**config.mk**
```make
export PLATFORM = ihp-sg13g2
export DESIGN_NAME = jtag_master
export DESIGN_NICKNAME = d
export VERILOG_FILES = /design/src/rtl/jtag_master_pkg.sv /design/src/rtl/jtag_tck_gen.sv /design/src/rtl/jtag_master.sv
export SDC_FILE = /design/constraint.sdc
export NUM_CORES = 1
export LEC_CHECK = 0
export BUFFER_PORTS_ARGS = -buffer_cell sg13g2_buf_2
export CAP_MARGIN = 5
export CORE_ASPECT_RATIO = 1.2
export CORE_MARGIN = 35
export CORE_UTILIZATION = 59
export DETAILED_ROUTE_END_ITERATION = 6
export PLACE_DENSITY = 0.85
export SLEW_MARGIN = 20
export SYNTH_ARGS = -nofsm -noshare
export SYNTH_HDL_FRONTEND = slang
export SYNTH_SLANG_ARGS = --single-unit
```
**constraint.sdc**
```tcl
create_clock -name clk_i -period 2.2 [get_ports clk_i]
set_input_delay 0.22 -clock clk_i [delete_from_list [all_inputs] [get_ports clk_i]]
set_output_delay 0.22 -clock clk_i [all_outputs]
set_load 0.05 [all_outputs]
```
**src/rtl/jtag_master_pkg.sv**
```systemverilog
// ============================================================================
// Module   : as_pack
// Brief    : Shared types and constants for the JTAG master engine.
// Revision : 1.0 - initial release
// ============================================================================
`default_nettype none

package as_pack;

  localparam int JTAG_MAX_LEN = 64;

  typedef enum logic [1:0] {
    OP_TAP_RESET = 2'b00,
    OP_IR_SCAN   = 2'b01,
    OP_DR_SCAN   = 2'b10,
    OP_IDLE_CLK  = 2'b11
  } jtag_op_t;

  typedef enum logic [2:0] {
    ST_PRST    = 3'd0,
    ST_IDLE    = 3'd1,
    ST_NAV_IN  = 3'd2,
    ST_SHIFT   = 3'd3,
    ST_NAV_OUT = 3'd4,
    ST_RUNIDLE = 3'd5,
    ST_DONE    = 3'd6
  } jtag_state_t;

  function automatic int max_int(input int a, input int b);
    return (a > b) ? a : b;
  endfunction

endpackage

`default_nettype wire

```
**src/rtl/jtag_tck_gen.sv**
```systemverilog
// ============================================================================
// Module   : jtag_tck_gen
// Brief    : TCK divider; strobes mark the last clk cycle of each TCK phase.
// Revision : 1.0 - initial release
// ============================================================================
`default_nettype none

module jtag_tck_gen #(
  parameter int CLK_DIV = 2
) (
  input  logic clk_i,
  input  logic rst_i,
  input  logic run_i,
  output logic tck_o,
  output logic fall_stb,
  output logic rise_stb
);

  localparam logic [7:0] c_top = 8'(CLK_DIV - 1);

  logic [7:0] r_cnt;
  logic       r_tck;
  logic       w_end;

  assign w_end    = run_i && (r_cnt == c_top);
  assign rise_stb = w_end && !r_tck;
  assign fall_stb = w_end && r_tck;
  assign tck_o    = r_tck;

  always_ff @(posedge clk_i) begin
    if (rst_i || !run_i) begin
      r_cnt <= 8'd0;
      r_tck <= 1'b0;
    end else if (r_cnt == c_top) begin
      r_cnt <= 8'd0;
      r_tck <= ~r_tck;
    end else begin
      r_cnt <= r_cnt + 8'd1;
    end
  end

endmodule

`default_nettype wire

```
**src/rtl/jtag_master.sv**
```systemverilog
// ============================================================================
// Module   : jtag_master
// Brief    : Command-driven JTAG TAP master (reset, IR/DR scan, idle clocks).
// Revision : 1.0 - initial release
// ============================================================================
`default_nettype none

module jtag_master
  import as_pack::*;
#(
  parameter int CLK_DIV = 2,
  parameter int MAX_LEN = JTAG_MAX_LEN
) (
  input  logic               clk_i,
  input  logic               rst_i,
  input  logic               cmd_valid_i,
  output logic               cmd_ready_o,
  input  logic [1:0]         cmd_op_i,
  input  logic [6:0]         cmd_len_i,
  input  logic [MAX_LEN-1:0] cmd_data_i,
  output logic               rsp_valid_o,
  output logic [MAX_LEN-1:0] rsp_data_o,
  output logic               busy_o,
  output logic               tck_o,
  output logic               tms_o,
  output logic               tdi_o,
  input  logic               tdo_i
);

  localparam int IW = max_int($clog2(MAX_LEN + 1), 7);

  jtag_state_t       r_state, w_nstate;
  logic [IW-1:0]     r_idx, w_nidx, r_len, w_len_eff;
  logic [MAX_LEN-1:0] r_sh, r_cap, r_bit, r_rsp_data;
  logic              r_run, r_tms, r_tdi, r_ready, r_rsp_valid, r_resp, r_is_ir;
  logic              w_fall, w_rise, w_last, w_ntms;
  jtag_op_t          w_op;

  jtag_tck_gen #(.CLK_DIV(CLK_DIV)) u_tck (
    .clk_i    (clk_i),
    .rst_i    (rst_i),
    .run_i    (r_run),
    .tck_o    (tck_o),
    .fall_stb (w_fall),
    .rise_stb (w_rise)
  );

  assign w_op        = jtag_op_t'(cmd_op_i);
  assign cmd_ready_o = r_ready;
  assign busy_o      = ~r_ready;
  assign rsp_valid_o = r_rsp_valid;
  assign rsp_data_o  = r_rsp_data;
  assign tms_o       = r_tms;
  assign tdi_o       = r_tdi;

  // Scans saturate to the register width; idle clocks keep the full count.
  always_comb begin
    w_len_eff = IW'(cmd_len_i);
    if ((w_op == OP_IR_SCAN || w_op == OP_DR_SCAN) && (IW'(cmd_len_i) > IW'(MAX_LEN)))
      w_len_eff = IW'(MAX_LEN);
  end

  always_comb begin
    w_last = 1'b0;
    case (r_state)
      ST_PRST:               w_last = (r_idx == IW'(5));
      ST_NAV_IN:             w_last = r_is_ir ? (r_idx == IW'(3)) : (r_idx == IW'(2));
      ST_SHIFT, ST_RUNIDLE:  w_last = (r_idx == r_len - IW'(1));
      ST_NAV_OUT:            w_last = (r_idx == IW'(1));
      default:               w_last = 1'b0;
    endcase

    w_nstate = r_state;
    w_nidx   = r_idx + IW'(1);
    if (w_last && r_state == ST_NAV_IN) begin
      w_nstate = ST_SHIFT;
      w_nidx   = '0;
    end else if (w_last && r_state == ST_SHIFT) begin
      w_nstate = ST_NAV_OUT;
      w_nidx   = '0;
    end

    w_ntms = 1'b0;
    case (w_nstate)
      ST_PRST:    w_ntms = (w_nidx != IW'(5));
      ST_NAV_IN:  w_ntms = (w_nidx == '0) || (r_is_ir && w_nidx == IW'(1));
      ST_SHIFT:   w_ntms = (w_nidx == r_len - IW'(1));
      ST_NAV_OUT: w_ntms = (w_nidx == '0);
      default:    w_ntms = 1'b0;
    endcase
  end

  always_ff @(posedge clk_i) begin
    if (rst_i) begin
      r_state     <= ST_PRST;
      r_idx       <= '0;
      r_len       <= '0;
      r_run       <= 1'b1;
      r_tms       <= 1'b1;
      r_tdi       <= 1'b0;
      r_ready     <= 1'b0;
      r_rsp_valid <= 1'b0;
      r_rsp_data  <= '0;
      r_resp      <= 1'b0;
      r_is_ir     <= 1'b0;
      r_sh        <= '0;
      r_cap       <= '0;
      r_bit       <= '0;
    end else begin
      r_rsp_valid <= 1'b0;
      case (r_state)
        ST_IDLE: begin
          if (cmd_valid_i) begin
            r_sh    <= cmd_data_i;
            r_cap   <= '0;
            r_bit   <= MAX_LEN'(1);
            r_len   <= w_len_eff;
            r_is_ir <= (w_op == OP_IR_SCAN);
            r_idx   <= '0;
            r_tdi   <= 1'b0;
            if (w_len_eff == '0) begin
              r_rsp_valid <= 1'b1;
              r_rsp_data  <= '0;
            end else begin
              r_ready <= 1'b0;
              r_run   <= 1'b1;
              r_resp  <= 1'b1;
              case (w_op)
                OP_TAP_RESET: begin r_state <= ST_PRST;    r_tms <= 1'b1; end
                OP_IDLE_CLK:  begin r_state <= ST_RUNIDLE; r_tms <= 1'b0; end
                default:      begin r_state <= ST_NAV_IN;  r_tms <= 1'b1; end
              endcase
            end
          end
        end
        ST_DONE: begin
          if (w_fall) begin
            r_state     <= ST_IDLE;
            r_run       <= 1'b0;
            r_ready     <= 1'b1;
            r_rsp_valid <= r_resp;
            if (r_resp) r_rsp_data <= r_cap;
          end
        end
        ST_PRST, ST_NAV_IN, ST_SHIFT, ST_NAV_OUT, ST_RUNIDLE: begin
          if (w_rise) begin
            if (r_state == ST_SHIFT) r_cap <= r_cap | (r_bit & {MAX_LEN{tdo_i}});
            // The final step of a sequence finishes its high phase in DONE.
            if (w_last && r_state != ST_NAV_IN && r_state != ST_SHIFT) r_state <= ST_DONE;
          end
          if (w_fall) begin
            r_state <= w_nstate;
            r_idx   <= w_nidx;
            r_tms   <= w_ntms;
            if (r_state == ST_SHIFT) r_bit <= r_bit << 1;
            if (w_nstate == ST_SHIFT) begin
              r_tdi <= r_sh[0];
              r_sh  <= r_sh >> 1;
            end else begin
              r_tdi <= 1'b0;
            end
          end
        end
        default: begin
          r_state <= ST_PRST;
          r_idx   <= '0;
          r_run   <= 1'b1;
          r_tms   <= 1'b1;
          r_resp  <= 1'b0;
        end
      endcase
    end
  end

endmodule

`default_nettype wire

```
==> results of run 1 <==
==> power groups by stage <==
stage                     logic, mW  clock network [mW]  registers, mW
final                         0.536                4.54           7.15
after global routing          0.587                4.74           7.15
after CTS                     0.506                4.57           7.15
after detailed placement      0.499                   0           7.21
after global placement        0.489                   0           7.21
after floorplan               0.391                   0           7.20
==> layout by cell type (no fill, tap or decap), types with 32 or more instances in the layout <==
master	n
buf_1	175
nand2_1	100
tiehi	289
a21oi_1	229
buf_16	41
dfrbpq_1	287
o21ai_1	32
nor3_2	126
mux2_1	68
buf_2	174
a22oi_1	76
nor2_1	102
nand3_1	83
inv_1	85
==> synthesized netlist by cell type (all sizes together) <==
cell type	count
buf	134
nand2b	14
nor2b	9
and3	2
or3	4
a221oi	6
nor2	105
or4	5
dfrbpq	289
and4	2
nand3	83
nor4	14
nand2	102
or2	5
mux2	68
inv	87
a21oi	232
o21ai	32
dlygate4sd2	1
a21o	7
xnor2	12
nand3b	7
a22oi	76
nor3	146
xor2	11
and2	11
nand4	5
tiehi	1
==> cell families (layout without fill, tap and decap cells) <==
kind of cell	after synthesis	count (layout)
flip-flops	289	289
AO/OA/AOI/OAI	353	353
AND/OR/NAND/NOR	514	514
multiplexers	68	68
buffers and inverters	222	498
other	1	289
XOR/XNOR	23	23
==> stage by stage <==
| step | setup TNS [ns] | std cells |
|---|---|---|
| finish | 0 | 2034 |
| global route | -0.3111 | 2034 |
| CTS | 0 | 2015 |
| detailed placement | -0.02029 | 1964 |
| global placement | 0 | 1964 |
| floorplan | 0 | 1758 |
==> final timing paths <==
path	startpoint	to	slack (ns)	cells past startpoint
worst max-delay path	r_len[0]$_SDFFE_PP0P_	tms_o$_SDFFE_PP1P_	0.06	10
worst min-delay path	rst_i	r_state[0]$_SDFFE_PP0P_	0.09	2
worst max register to register	r_len[0]$_SDFFE_PP0P_	tms_o$_SDFFE_PP1P_	0.06	10
worst min register to register	r_cap[32]$_SDFFE_PP0P_	r_cap[32]$_SDFFE_PP0P_	0.28	2
==> flip-flops by register name (all words and copies together) (netlist names), 3 cells and up <==
signal,cells
r_bit,64
r_cap,64
r_sh,64
rsp_data_o,64
u_tck.r_cnt,8
r_idx,7
r_len,7
r_state,3
==> what timing repair did <==
action                                  CTS  global route
resized for setup                         5            13
pin swaps                                 1             9
setup buffers                             0            19
endpoints found under the setup margin   11           116
hold buffers                              0             0
endpoints found under the hold margin     0             0
==> worst max-delay path, stage by stage, from the launching register on <==
cell and delay (ns):
dfrbpq_1 0.24, or4_2 0.31, nor2_2 0.12, nand2_1 0.08
a22oi_1 0.17, nand3_1 0.19, buf_1 0.18, nor3_2 0.17
mux2_1 0.19, nor4_1 0.20, a21o_1 0.16
==> layout make-up <==
class                           instances  area share
Inverter                               87     0.01496
Timing Repair Buffer                  360     0.09494
Sequential cell                       289      0.4390
Tie cell                              289     0.06502
Clock inverter                          1   0.0001687
Multi-Input combinational cell        958      0.3217
Clock buffer                           50     0.06423
==> per-layer routing <==
layer   vias up  part of all wire  GRT usage
Metal1     6175                 -          -
Metal2     5671              0.54     0.2330
Metal3      380              0.41     0.1302
Metal4        2             0.049   0.002542
Metal5        -                 0          0
==> metrics.csv, run 1 <==
stage,metric,value,unit
logic_synthesis,Area contributors post-synth,"dfrbpq_1 (53%), a21oi_1 (7.9%), nor3_2 (7.6%), mux2_1 (4.6%), a22oi_1 (3.1%)",
logic_synthesis,xor/xnor share of the synthesized area,0.01258,
routing,final wirelength,54.88,mm
routing,vias per inst,6.012,
worst_setup_path,critical path launch point type,flop,
power_and_ir_drop,Clk network pwr share,0.371,
routing,drt pass-1 iters,5,
routing,via count,12230,
clocking,Inserted Clock Buffers,46,
sta,Final Max Slew Viols,0,
power_and_ir_drop,Sw Pwr,1.907,mW
cells_and_area,final core utilization,0.7353,
routing,# DRC,0,
sta,crit share post-route,0.9711,
routing,DR iter-0 viols,785,
floorplanning,die width,263.6,um
logic_synthesis,"flops & latches, synth",289,
sta,clk_skew,0.01522,ns
cells_and_area,sequential standard cell area,0.01416,sq mm
power_and_ir_drop,Sw Ratio,0.1559,
global_route,first-pass GRT wire length,84.44,mm
sta,fmax,0.4681,GHz
place,"Cell Area, Placed",0.02996,sq mm
sta,Worst-Margin Slew,0.3915,ns
logic_synthesis,largest family of logic cells by synthesized area,simple AND/OR/NAND/NOR gates,
power_and_ir_drop,part of the power in combinational logic,0.044,
global_route,antenna violations before repair,0,
sta,max-fanout violation count,0,
clocking,H-Tree Depth,3,
worst_setup_path,"Req. time, crit path",2.39,ns
power_and_ir_drop,Pwr Density,379.0,mW/mm^2
sta,final setup fails,0,
logic_synthesis,Synth cell types,41,
worst_hold_path,worst min path class,in2reg,
cells_and_area,area occupied by multi-input gates,0.01038,sq mm
worst_setup_path,CP Max Fanout,6,
clocking,worst skew pair latency,0.31,ns
power_and_ir_drop,sequential fraction of design power,0.585,
place,detailed-placement wirelength estimate,42.57,mm
routing,DR WL/cell,26.98,um
global_route,Overflow after GRT,0,
routing,WL Metal3,22.74,mm
status,status,"complete, no violations",
floorplanning,core outline area,0.04387,sq mm
sta,Hold Fails Final Rpt,0,
clocking,maximum clock path buffer count,3,
place,Buffers on Ports,146,
floorplanning,die height,302.3,um
flow_run,max cap viols,0,
global_route,pin count of the biggest net entering global routing,9,
global_route,Tot GR Track Use,0.08862,
worst_setup_path,CP Data Arrival Time,2.33,ns
sta,Min Hold Slack,0.09123,ns
logic_synthesis,synthesized area,0.02654,sq mm
logic_synthesis,synthesized instance count,1470,
floorplanning,io pins,147,
cells_and_area,share of layout cells above drive strength 1,0.1888,
logic_synthesis,"area leader, netlist",dfrbpq_1,
floorplanning,Die ar.,0.07970,sq mm
routing,WL Metal4,2.703,mm
cells_and_area,Total Nets Final,2108,
floorplanning,Core Rows,60,
logic_synthesis,mux cell area share after synthesis,0.04649,
clocking,CTS Sinks,289,
cells_and_area,ANT cells,0,
worst_setup_path,critical setup path kind,reg2reg,
logic_synthesis,sequential area share after synthesis,0.5335,
clocking,"Reg clk slew, reported paths",0.03,ns
routing,Routed Metal2 length,29.44,mm
floorplanning,Initial Utilization,0.6050,
cells_and_area,design area,0.03226,sq mm
routing,Detail Route Antenna Nets,0,
place,pre-CTS setup slack,-0.008033,ns
logic_synthesis,Yosys top cell area share,0.5335,
sta,Slew Limit Headroom,0.8439,
sta,post-layout worst setup margin,0.06367,ns
power_and_ir_drop,Final Total Pwr,12.23,mW
power_and_ir_drop,Leak,917.3,nW
clocking,CTS tree,done,
clocking,root buffer cell,buf_8,
floorplanning,Tapcells,0,
logic_synthesis,yosys warns,1,
place,placer congestion estimate,0.5453,
worst_setup_path,CP Capture Type,flop,
sta,min cycle time layout,2.136,ns
logic_synthesis,post-synthesis compound-gate area fraction,0.1284,
power_and_ir_drop,worst vdd ir,9242,uV
logic_synthesis,simple-gate portion of the synthesized area,0.2024,
global_route,vias in the first global route,12300,
power_and_ir_drop,Int Power,10.32,mW
cells_and_area,Synth-to-Final Area Change,21.55,%
cells_and_area,Fill cells,1884,
logic_synthesis,Avg Synthesized Cell Area,18.06,sq um
(Power assumes the default switching activity.)
==> inputs of run 2 (changes only) <==
Settings changed: CORE_UTILIZATION 59 to 60, CTS_BUF_LIST set to sg13g2_buf_8, PLACE_DENSITY 0.85 to 0.87, SYNTH_HIERARCHICAL set to 1.
==> metrics.csv, run 2 <==
stage,metric,value,unit
logic_synthesis,xor/xnor share of the synthesized area,0.01420,
clocking,CTS Sinks,289,
power_and_ir_drop,Leak,897.9,nW
sta,crit share post-route,0.9444,
cells_and_area,Synth-to-Final Area Change,19.37,%
global_route,busiest grt layer,Metal2,
clocking,H-Tree Depth,3,
cells_and_area,Fill cells,1824,
logic_synthesis,simple-gate portion of the synthesized area,0.2108,
worst_setup_path,"Req. time, crit path",2.35,ns
routing,DR WL/cell,25.17,um
clocking,maximum clock path buffer count,3,
logic_synthesis,synthesized area,0.02555,sq mm
routing,# DRC,0,
logic_synthesis,Synth cell types,39,
place,detailed-placement wirelength estimate,38.99,mm
routing,vias per inst,5.857,
global_route,first-pass GRT wire length,77.41,mm
status,status,"complete, no violations",
sta,Final Max Slew Viols,0,
worst_setup_path,CP Capture Type,flop,
routing,WL Metal3,20.95,mm
clocking,worst skew pair latency,0.28,ns
global_route,Tot GR Track Use,0.08403,
cells_and_area,Total Nets Final,2059,
cells_and_area,ANT cells,0,
logic_synthesis,post-synthesis compound-gate area fraction,0.1398,
cells_and_area,share of layout cells above drive strength 1,0.1929,
logic_synthesis,top_reg_cell synth,dfrbpq_1,
worst_setup_path,RR Startpoint,r_state[2]$_SDFFE_PP0P_,
logic_synthesis,mux cell area share after synthesis,0.007954,
floorplanning,Initial Utilization,0.6089,
floorplanning,Die ar.,0.07650,sq mm
global_route,global routing usage on Metal4,0.002808,
worst_hold_path,worst min path class,in2reg,
floorplanning,Core Rows,59,
cells_and_area,sequential standard cell area,0.01416,sq mm
clocking,root buffer cell,buf_8,
floorplanning,io pins,147,
floorplanning,die width,258.4,um
clocking,Inserted Clock Buffers,46,
sta,setup TNS,0,ns
cells_and_area,most frequent cells in the layout,"dfrbpq_1 (289), tiehi (289), buf_2 (178)",
sta,clk_skew,0.01412,ns
clocking,"Reg clk slew, reported paths",0.03,ns
logic_synthesis,Area contributors post-synth,"dfrbpq_1 (55%), a21oi_1 (5.3%), a221oi_1 (3.9%), nor3_2 (3.8%), a22oi_1 (3.6%)",
sta,fmax,0.4813,GHz
logic_synthesis,most frequent cell after synthesis,dfrbpq_1,
routing,Routed Metal2 length,26.88,mm
sta,Worst-Margin Slew,0.4582,ns
worst_setup_path,worst r2r path cells,11,
clocking,CTS Hold Buffers Added,0,
logic_synthesis,largest family of logic cells by synthesized area,simple AND/OR/NAND/NOR gates,
routing,via count,11630,
worst_setup_path,r2r setup slk,0.12,ns
worst_setup_path,CP Data Arrival Time,2.23,ns
sta,max-fanout violation count,0,
clocking,CTS tree,done,
worst_setup_path,critical path launch point type,flop,
logic_synthesis,"area leader, netlist",dfrbpq_1,
cells_and_area,area occupied by multi-input gates,0.009558,sq mm
sta,final setup fails,0,
sta,Hold Fails Final Rpt,0,
logic_synthesis,Avg Synthesized Cell Area,17.81,sq um
floorplanning,die height,296.1,um
power_and_ir_drop,worst vdd ir,6647,uV
logic_synthesis,Yosys top cell area share,0.5541,
routing,Detail Route Antenna Nets,0,
power_and_ir_drop,Final Total Pwr,10.33,mW
sta,Slew Limit Headroom,0.8173,
routing,WL Metal4,2.104,mm
worst_setup_path,R2R Path End,r_sh[50]$_SDFFE_PP0P_,
global_route,GR Util Metal3,0.1264,
worst_hold_path,hold path endpoint,r_len[5]$_SDFFE_PP0P_,
place,Buffers on Ports,146,
worst_hold_path,hold_sp,cmd_len_i[5],
place,placer congestion estimate,0.5443,
logic_synthesis,sequential area share after synthesis,0.5541,
logic_synthesis,yosys warns,4,
logic_synthesis,synthesized instance count,1435,
global_route,vias in the first global route,11590,
global_route,GR Layer Usage Metal2,0.2151,
global_route,pin count of the biggest net entering global routing,9,
logic_synthesis,top cell types by occurrence after synthesis,"dfrbpq_1 (289), a21oi_1 (150), nor2_1 (118)",
sta,min cycle time layout,2.078,ns
worst_setup_path,CP Max Fanout,8,
worst_setup_path,critical setup path kind,reg2reg,
floorplanning,core outline area,0.04196,sq mm
global_route,antenna violations before repair,0,
global_route,Overflow after GRT,0,
logic_synthesis,"flops & latches, synth",289,
flow_run,max cap viols,0,
worst_hold_path,worst hold path stage count,3,
routing,DR iter-0 viols,774,
floorplanning,Tapcells,0,
routing,drt pass-1 iters,5,
power_and_ir_drop,Pwr Density,338.8,mW/mm^2
routing,final wirelength,49.97,mm
==> run 2: cell count changes in the layout (fill, tap and decap cells not counted), moves of 6 or more <==
cell | before | now
o21ai_1 | 32 | 26
a221oi_1 | 6 | 69
mux2_1 | 68 | 8
buf_8 | 15 | 59
and2_1 | 10 | 78
nand2_1 | 100 | 89
buf_16 | 41 | 0
nand2b_1 | 14 | 7
nor2_1 | 102 | 117
nor3_2 | 126 | 62
nor2_2 | 3 | 63
a22oi_1 | 76 | 84
a21oi_1 | 229 | 148
buf_1 | 175 | 147
==> run 2: cell families (layout without fill, tap and decap cells) <==
kind of cell,count (synthesis),after routing
xor gates and xnor gates,25,25
AOI/OAI and AO/OA,334,334
other,2,289
DFF,289,289
and+or+nand+nor,560,560
buffers and inverters,215,478
muxes,10,10
==> run 2: worst max-delay path, cell delays in order (launching register included) <==
cell      delay, ns
dfrbpq_1       0.27
xor2_1         0.15
buf_2          0.13
nand3_1        0.10
or3_1          0.15
a221oi_1       0.15
nand3b_1       0.20
mux2_2         0.25
buf_2          0.14
buf_2          0.14
a221oi_1       0.20
nor3_2         0.06
==> run 2: metrics by stage <==
stage	utilization	hold WS (ns)	worst slack, ns	instances	cell area (sq um)
after floorplan	-	0.2621	0.3593	1722	27640
after global placement	0.6959	0.2736	0.1202	1924	29200
after detailed placement	0.6959	0.2763	-0.02618	1924	29200
after CTS	0.7241	0.1008	0.01291	1975	30390
after global routing	0.7269	0.08898	-0.002859	1985	30500
final	0.7269	0.1260	0.1223	1985	30500
==> run 2: per-layer routing <==
layer	share of wire	vias to the layer above
Metal1	-	6029
Metal2	0.54	5210
Metal3	0.42	381
Metal4	0.042	7
Metal5	0.00074	-
==> run 2: how the worst max path moves through the flow <==
stage | end | from | cells after the start
2_1_floorplan | r_sh[10]$_SDFFE_PP0P_ | u_tck/r_cnt[4]$_SDFF_PP0_ | 12
3_3_place_gp | tms_o$_SDFFE_PP1P_ | r_len[0]$_SDFFE_PP0P_ | 12
3_5_place_dp | r_sh[48]$_SDFFE_PP0P_ | u_tck/r_cnt[4]$_SDFF_PP0_ | 11
4_1_cts | r_sh[50]$_SDFFE_PP0P_ | r_state[2]$_SDFFE_PP0P_ | 10
5_1_grt | r_sh[9]$_SDFFE_PP0P_ | u_tck/r_cnt[4]$_SDFF_PP0_ | 11
6_report | r_sh[50]$_SDFFE_PP0P_ | r_state[2]$_SDFFE_PP0P_ | 11
==> run 2: what timing repair did <==
action / in CTS / in global routing
setup buffers: 0 / 10
setup endpoints to repair: 8 / 156
pin swaps: 0 / 17
resized for setup: 1 / 14
==> run 2: where the power goes <==
group | switching (mW) | internal [mW] | total, mW
clock | 1.28 | 1.65 | 2.93
combinational | 0.193 | 0.0869 | 0.280
sequential | 0.00877 | 7.11 | 7.12
==> run 2: final cells by class <==
class | instances | share of cell area
sequential | 289 | 0.4642
multi-input combinational | 929 | 0.3134
inverter | 82 | 0.01463
timing repair buffer | 345 | 0.1004
tie | 289 | 0.06876
clock inverter | 2 | 0.0007733
clock buffer | 49 | 0.03789
==> inputs of run 3 (changes only) <==
Settings changed: CTS_BUF_LIST sg13g2_buf_8 to sg13g2_buf_4.
==> metrics.csv, run 3 (same netlist as run 2, synthesis figures left out) <==
stage,metric,value,unit
status,status,"complete, no violations",
sta,setup TNS,0,ns
clocking,maximum clock path buffer count,3,
power_and_ir_drop,worst vdd ir,10060,uV
cells_and_area,design area,0.03046,sq mm
routing,vias per inst,5.713,
sta,clk_skew,0.01731,ns
clocking,"Reg clk slew, reported paths",0.05,ns
worst_setup_path,CP Capture Type,flop,
worst_setup_path,"Req. time, crit path",2.47,ns
global_route,antenna violations before repair,0,
power_and_ir_drop,Final Total Pwr,9.637,mW
routing,DR WL/cell,24.69,um
routing,WL Metal4,2.108,mm
routing,drt pass-1 iters,5,
floorplanning,die height,296.1,um
power_and_ir_drop,Pwr Density,316.4,mW/mm^2
floorplanning,Initial Utilization,0.6089,
place,detailed-placement wirelength estimate,38.99,mm
sta,Hold Fails Final Rpt,0,
sta,final setup fails,0,
routing,DR iter-0 viols,761,
clocking,Inserted Clock Buffers,57,
floorplanning,Die ar.,0.07650,sq mm
place,"Cell Area, Placed",0.02920,sq mm
cells_and_area,Synth-to-Final Area Change,19.21,%
sta,Slew Limit Headroom,0.8319,
routing,Detail Route Antenna Nets,0,
sta,min cycle time layout,2.128,ns
routing,WL Metal3,21.16,mm
worst_setup_path,critical path launch point type,flop,
worst_setup_path,CP Max Fanout,7,
cells_and_area,share of layout cells above drive strength 1,0.1970,
cells_and_area,most frequent cells in the layout,"dfrbpq_1 (289), tiehi (289), buf_2 (179)",
worst_setup_path,worst r2r path cells,13,
floorplanning,core outline area,0.04196,sq mm
worst_hold_path,worst min path class,in2reg,
worst_hold_path,hold path endpoint,r_len[2]$_SDFFE_PP0P_,
place,placer congestion estimate,0.5443,
worst_setup_path,r2r setup slk,0.07,ns
worst_setup_path,R2R Path End,r_state[1]$_SDFFE_PP0P_,
worst_hold_path,hold_sp,cmd_len_i[2],
global_route,Tot GR Track Use,0.08354,
sta,Worst-Margin Slew,0.4214,ns
place,Buffers on Ports,146,
worst_setup_path,CP Data Arrival Time,2.40,ns
sta,Final Max Slew Viols,0,
clocking,worst skew pair latency,0.39,ns
global_route,vias in the first global route,11650,
power_and_ir_drop,Leak,890.5,nW
worst_hold_path,worst hold path stage count,3,
sta,max-fanout violation count,0,
global_route,pin count of the biggest net entering global routing,9,
routing,via count,11600,
clocking,CTS tree,done,
routing,final wirelength,50.11,mm
worst_setup_path,RR Startpoint,r_len[0]$_SDFFE_PP0P_,
sta,post-layout worst setup margin,0.07228,ns
clocking,H-Tree Depth,3,
floorplanning,die width,258.4,um
routing,Routed Metal2 length,26.82,mm
sta,crit share post-route,0.9671,
flow_run,max cap viols,0,
clocking,CTS Sinks,289,
worst_setup_path,critical setup path kind,reg2reg,
cells_and_area,Total Nets Final,2079,
place,Post-Place Cells,1924,
cells_and_area,post-route insts no fill,2030,
cells_and_area,ANT cells,0,
floorplanning,Tapcells,0,
sta,fmax,0.4700,GHz
floorplanning,io pins,147,
routing,# DRC,0,
global_route,first-pass GRT wire length,77.21,mm
place,pre-CTS setup slack,-0.02618,ns
clocking,root buffer cell,buf_4,
cells_and_area,Fill cells,1836,
floorplanning,Core Rows,59,
global_route,Overflow after GRT,0,
[run 3: changes by cell type in the layout (fill, tap and decap cells not counted), sizes merged]
cell,change
inv,+28
buf,+11
dlygate4sd3,+6
[run 3: area by class of cell]
type | instances | area (sq um) | area share
Timing Repair Buffer | 354 | 3184 | 0.1045
Inverter | 82 | 446.3 | 0.01465
Tie cell | 289 | 2097 | 0.06886
Clock inverter | 30 | 185.1 | 0.006076
Sequential cell | 289 | 14160 | 0.4648
Clock buffer | 57 | 827.4 | 0.02716
Multi-Input combinational cell | 929 | 9562 | 0.3139
[run 3: worst max-delay path by stage]
stage / end / cells after the start / slack (ns) / startpoint
2_1_floorplan: r_sh[10]$_SDFFE_PP0P_ / 12 / 0.36 / u_tck/r_cnt[4]$_SDFF_PP0_
3_3_place_gp: tms_o$_SDFFE_PP1P_ / 12 / 0.12 / r_len[0]$_SDFFE_PP0P_
5_1_grt: r_state[1]$_SDFFE_PP0P_ / 14 / -0.03 / r_state[2]$_SDFFE_PP0P_
4_1_cts: tms_o$_SDFFE_PP1P_ / 11 / 0.008 / r_state[2]$_SDFFE_PP0P_
3_5_place_dp: r_sh[48]$_SDFFE_PP0P_ / 11 / -0.03 / u_tck/r_cnt[4]$_SDFF_PP0_
6_report: r_state[1]$_SDFFE_PP0P_ / 13 / 0.07 / r_len[0]$_SDFFE_PP0P_
[run 3: what timing repair did]
action	in CTS	in global routing
setup buffers	0	13
gates resized for setup	1	15
endpoints found under the hold margin	1	5
endpoints found under the setup margin	15	155
pin swaps	0	13
hold buffers	1	5
[run 3: stage by stage]
step	hold WS [ns]	util
floorplan	0.2621	-
global placement	0.2736	0.6959
detailed placement	0.2763	0.6959
CTS	0.003134	0.7206
global route	0.01031	0.7259
finish	0.04167	0.7259
[run 3: routing by layer]
metal   track usage  up-vias  share of wire
Metal1            -     6089              -
Metal2       0.2108     5152           0.54
Metal3       0.1282      353           0.42
Metal4     0.002643        4          0.042
Metal5            0        -        0.00036
[run 3: worst max-delay path: stages, from the launching register on]
cell and delay, ns:
dfrbpq_1 0.26, buf_2 0.15, xor2_1 0.17, a21oi_1 0.08, or3_1 0.14, a221oi_1 0.14, nand3b_1 0.22, buf_2 0.17
buf_1 0.16, nor2_2 0.17, buf_1 0.12, nor2_1 0.04, o21ai_1 0.09, a21oi_1 0.08
[run 3: where the power goes]
part / total [mW] / internal (mW) / switching [mW]
Combinational: 0.288 / 0.0932 / 0.194
Clock: 2.26 / 1.01 / 1.25
Sequential: 7.09 / 7.08 / 0.00888
Total: 9.64 / 8.18 / 1.45
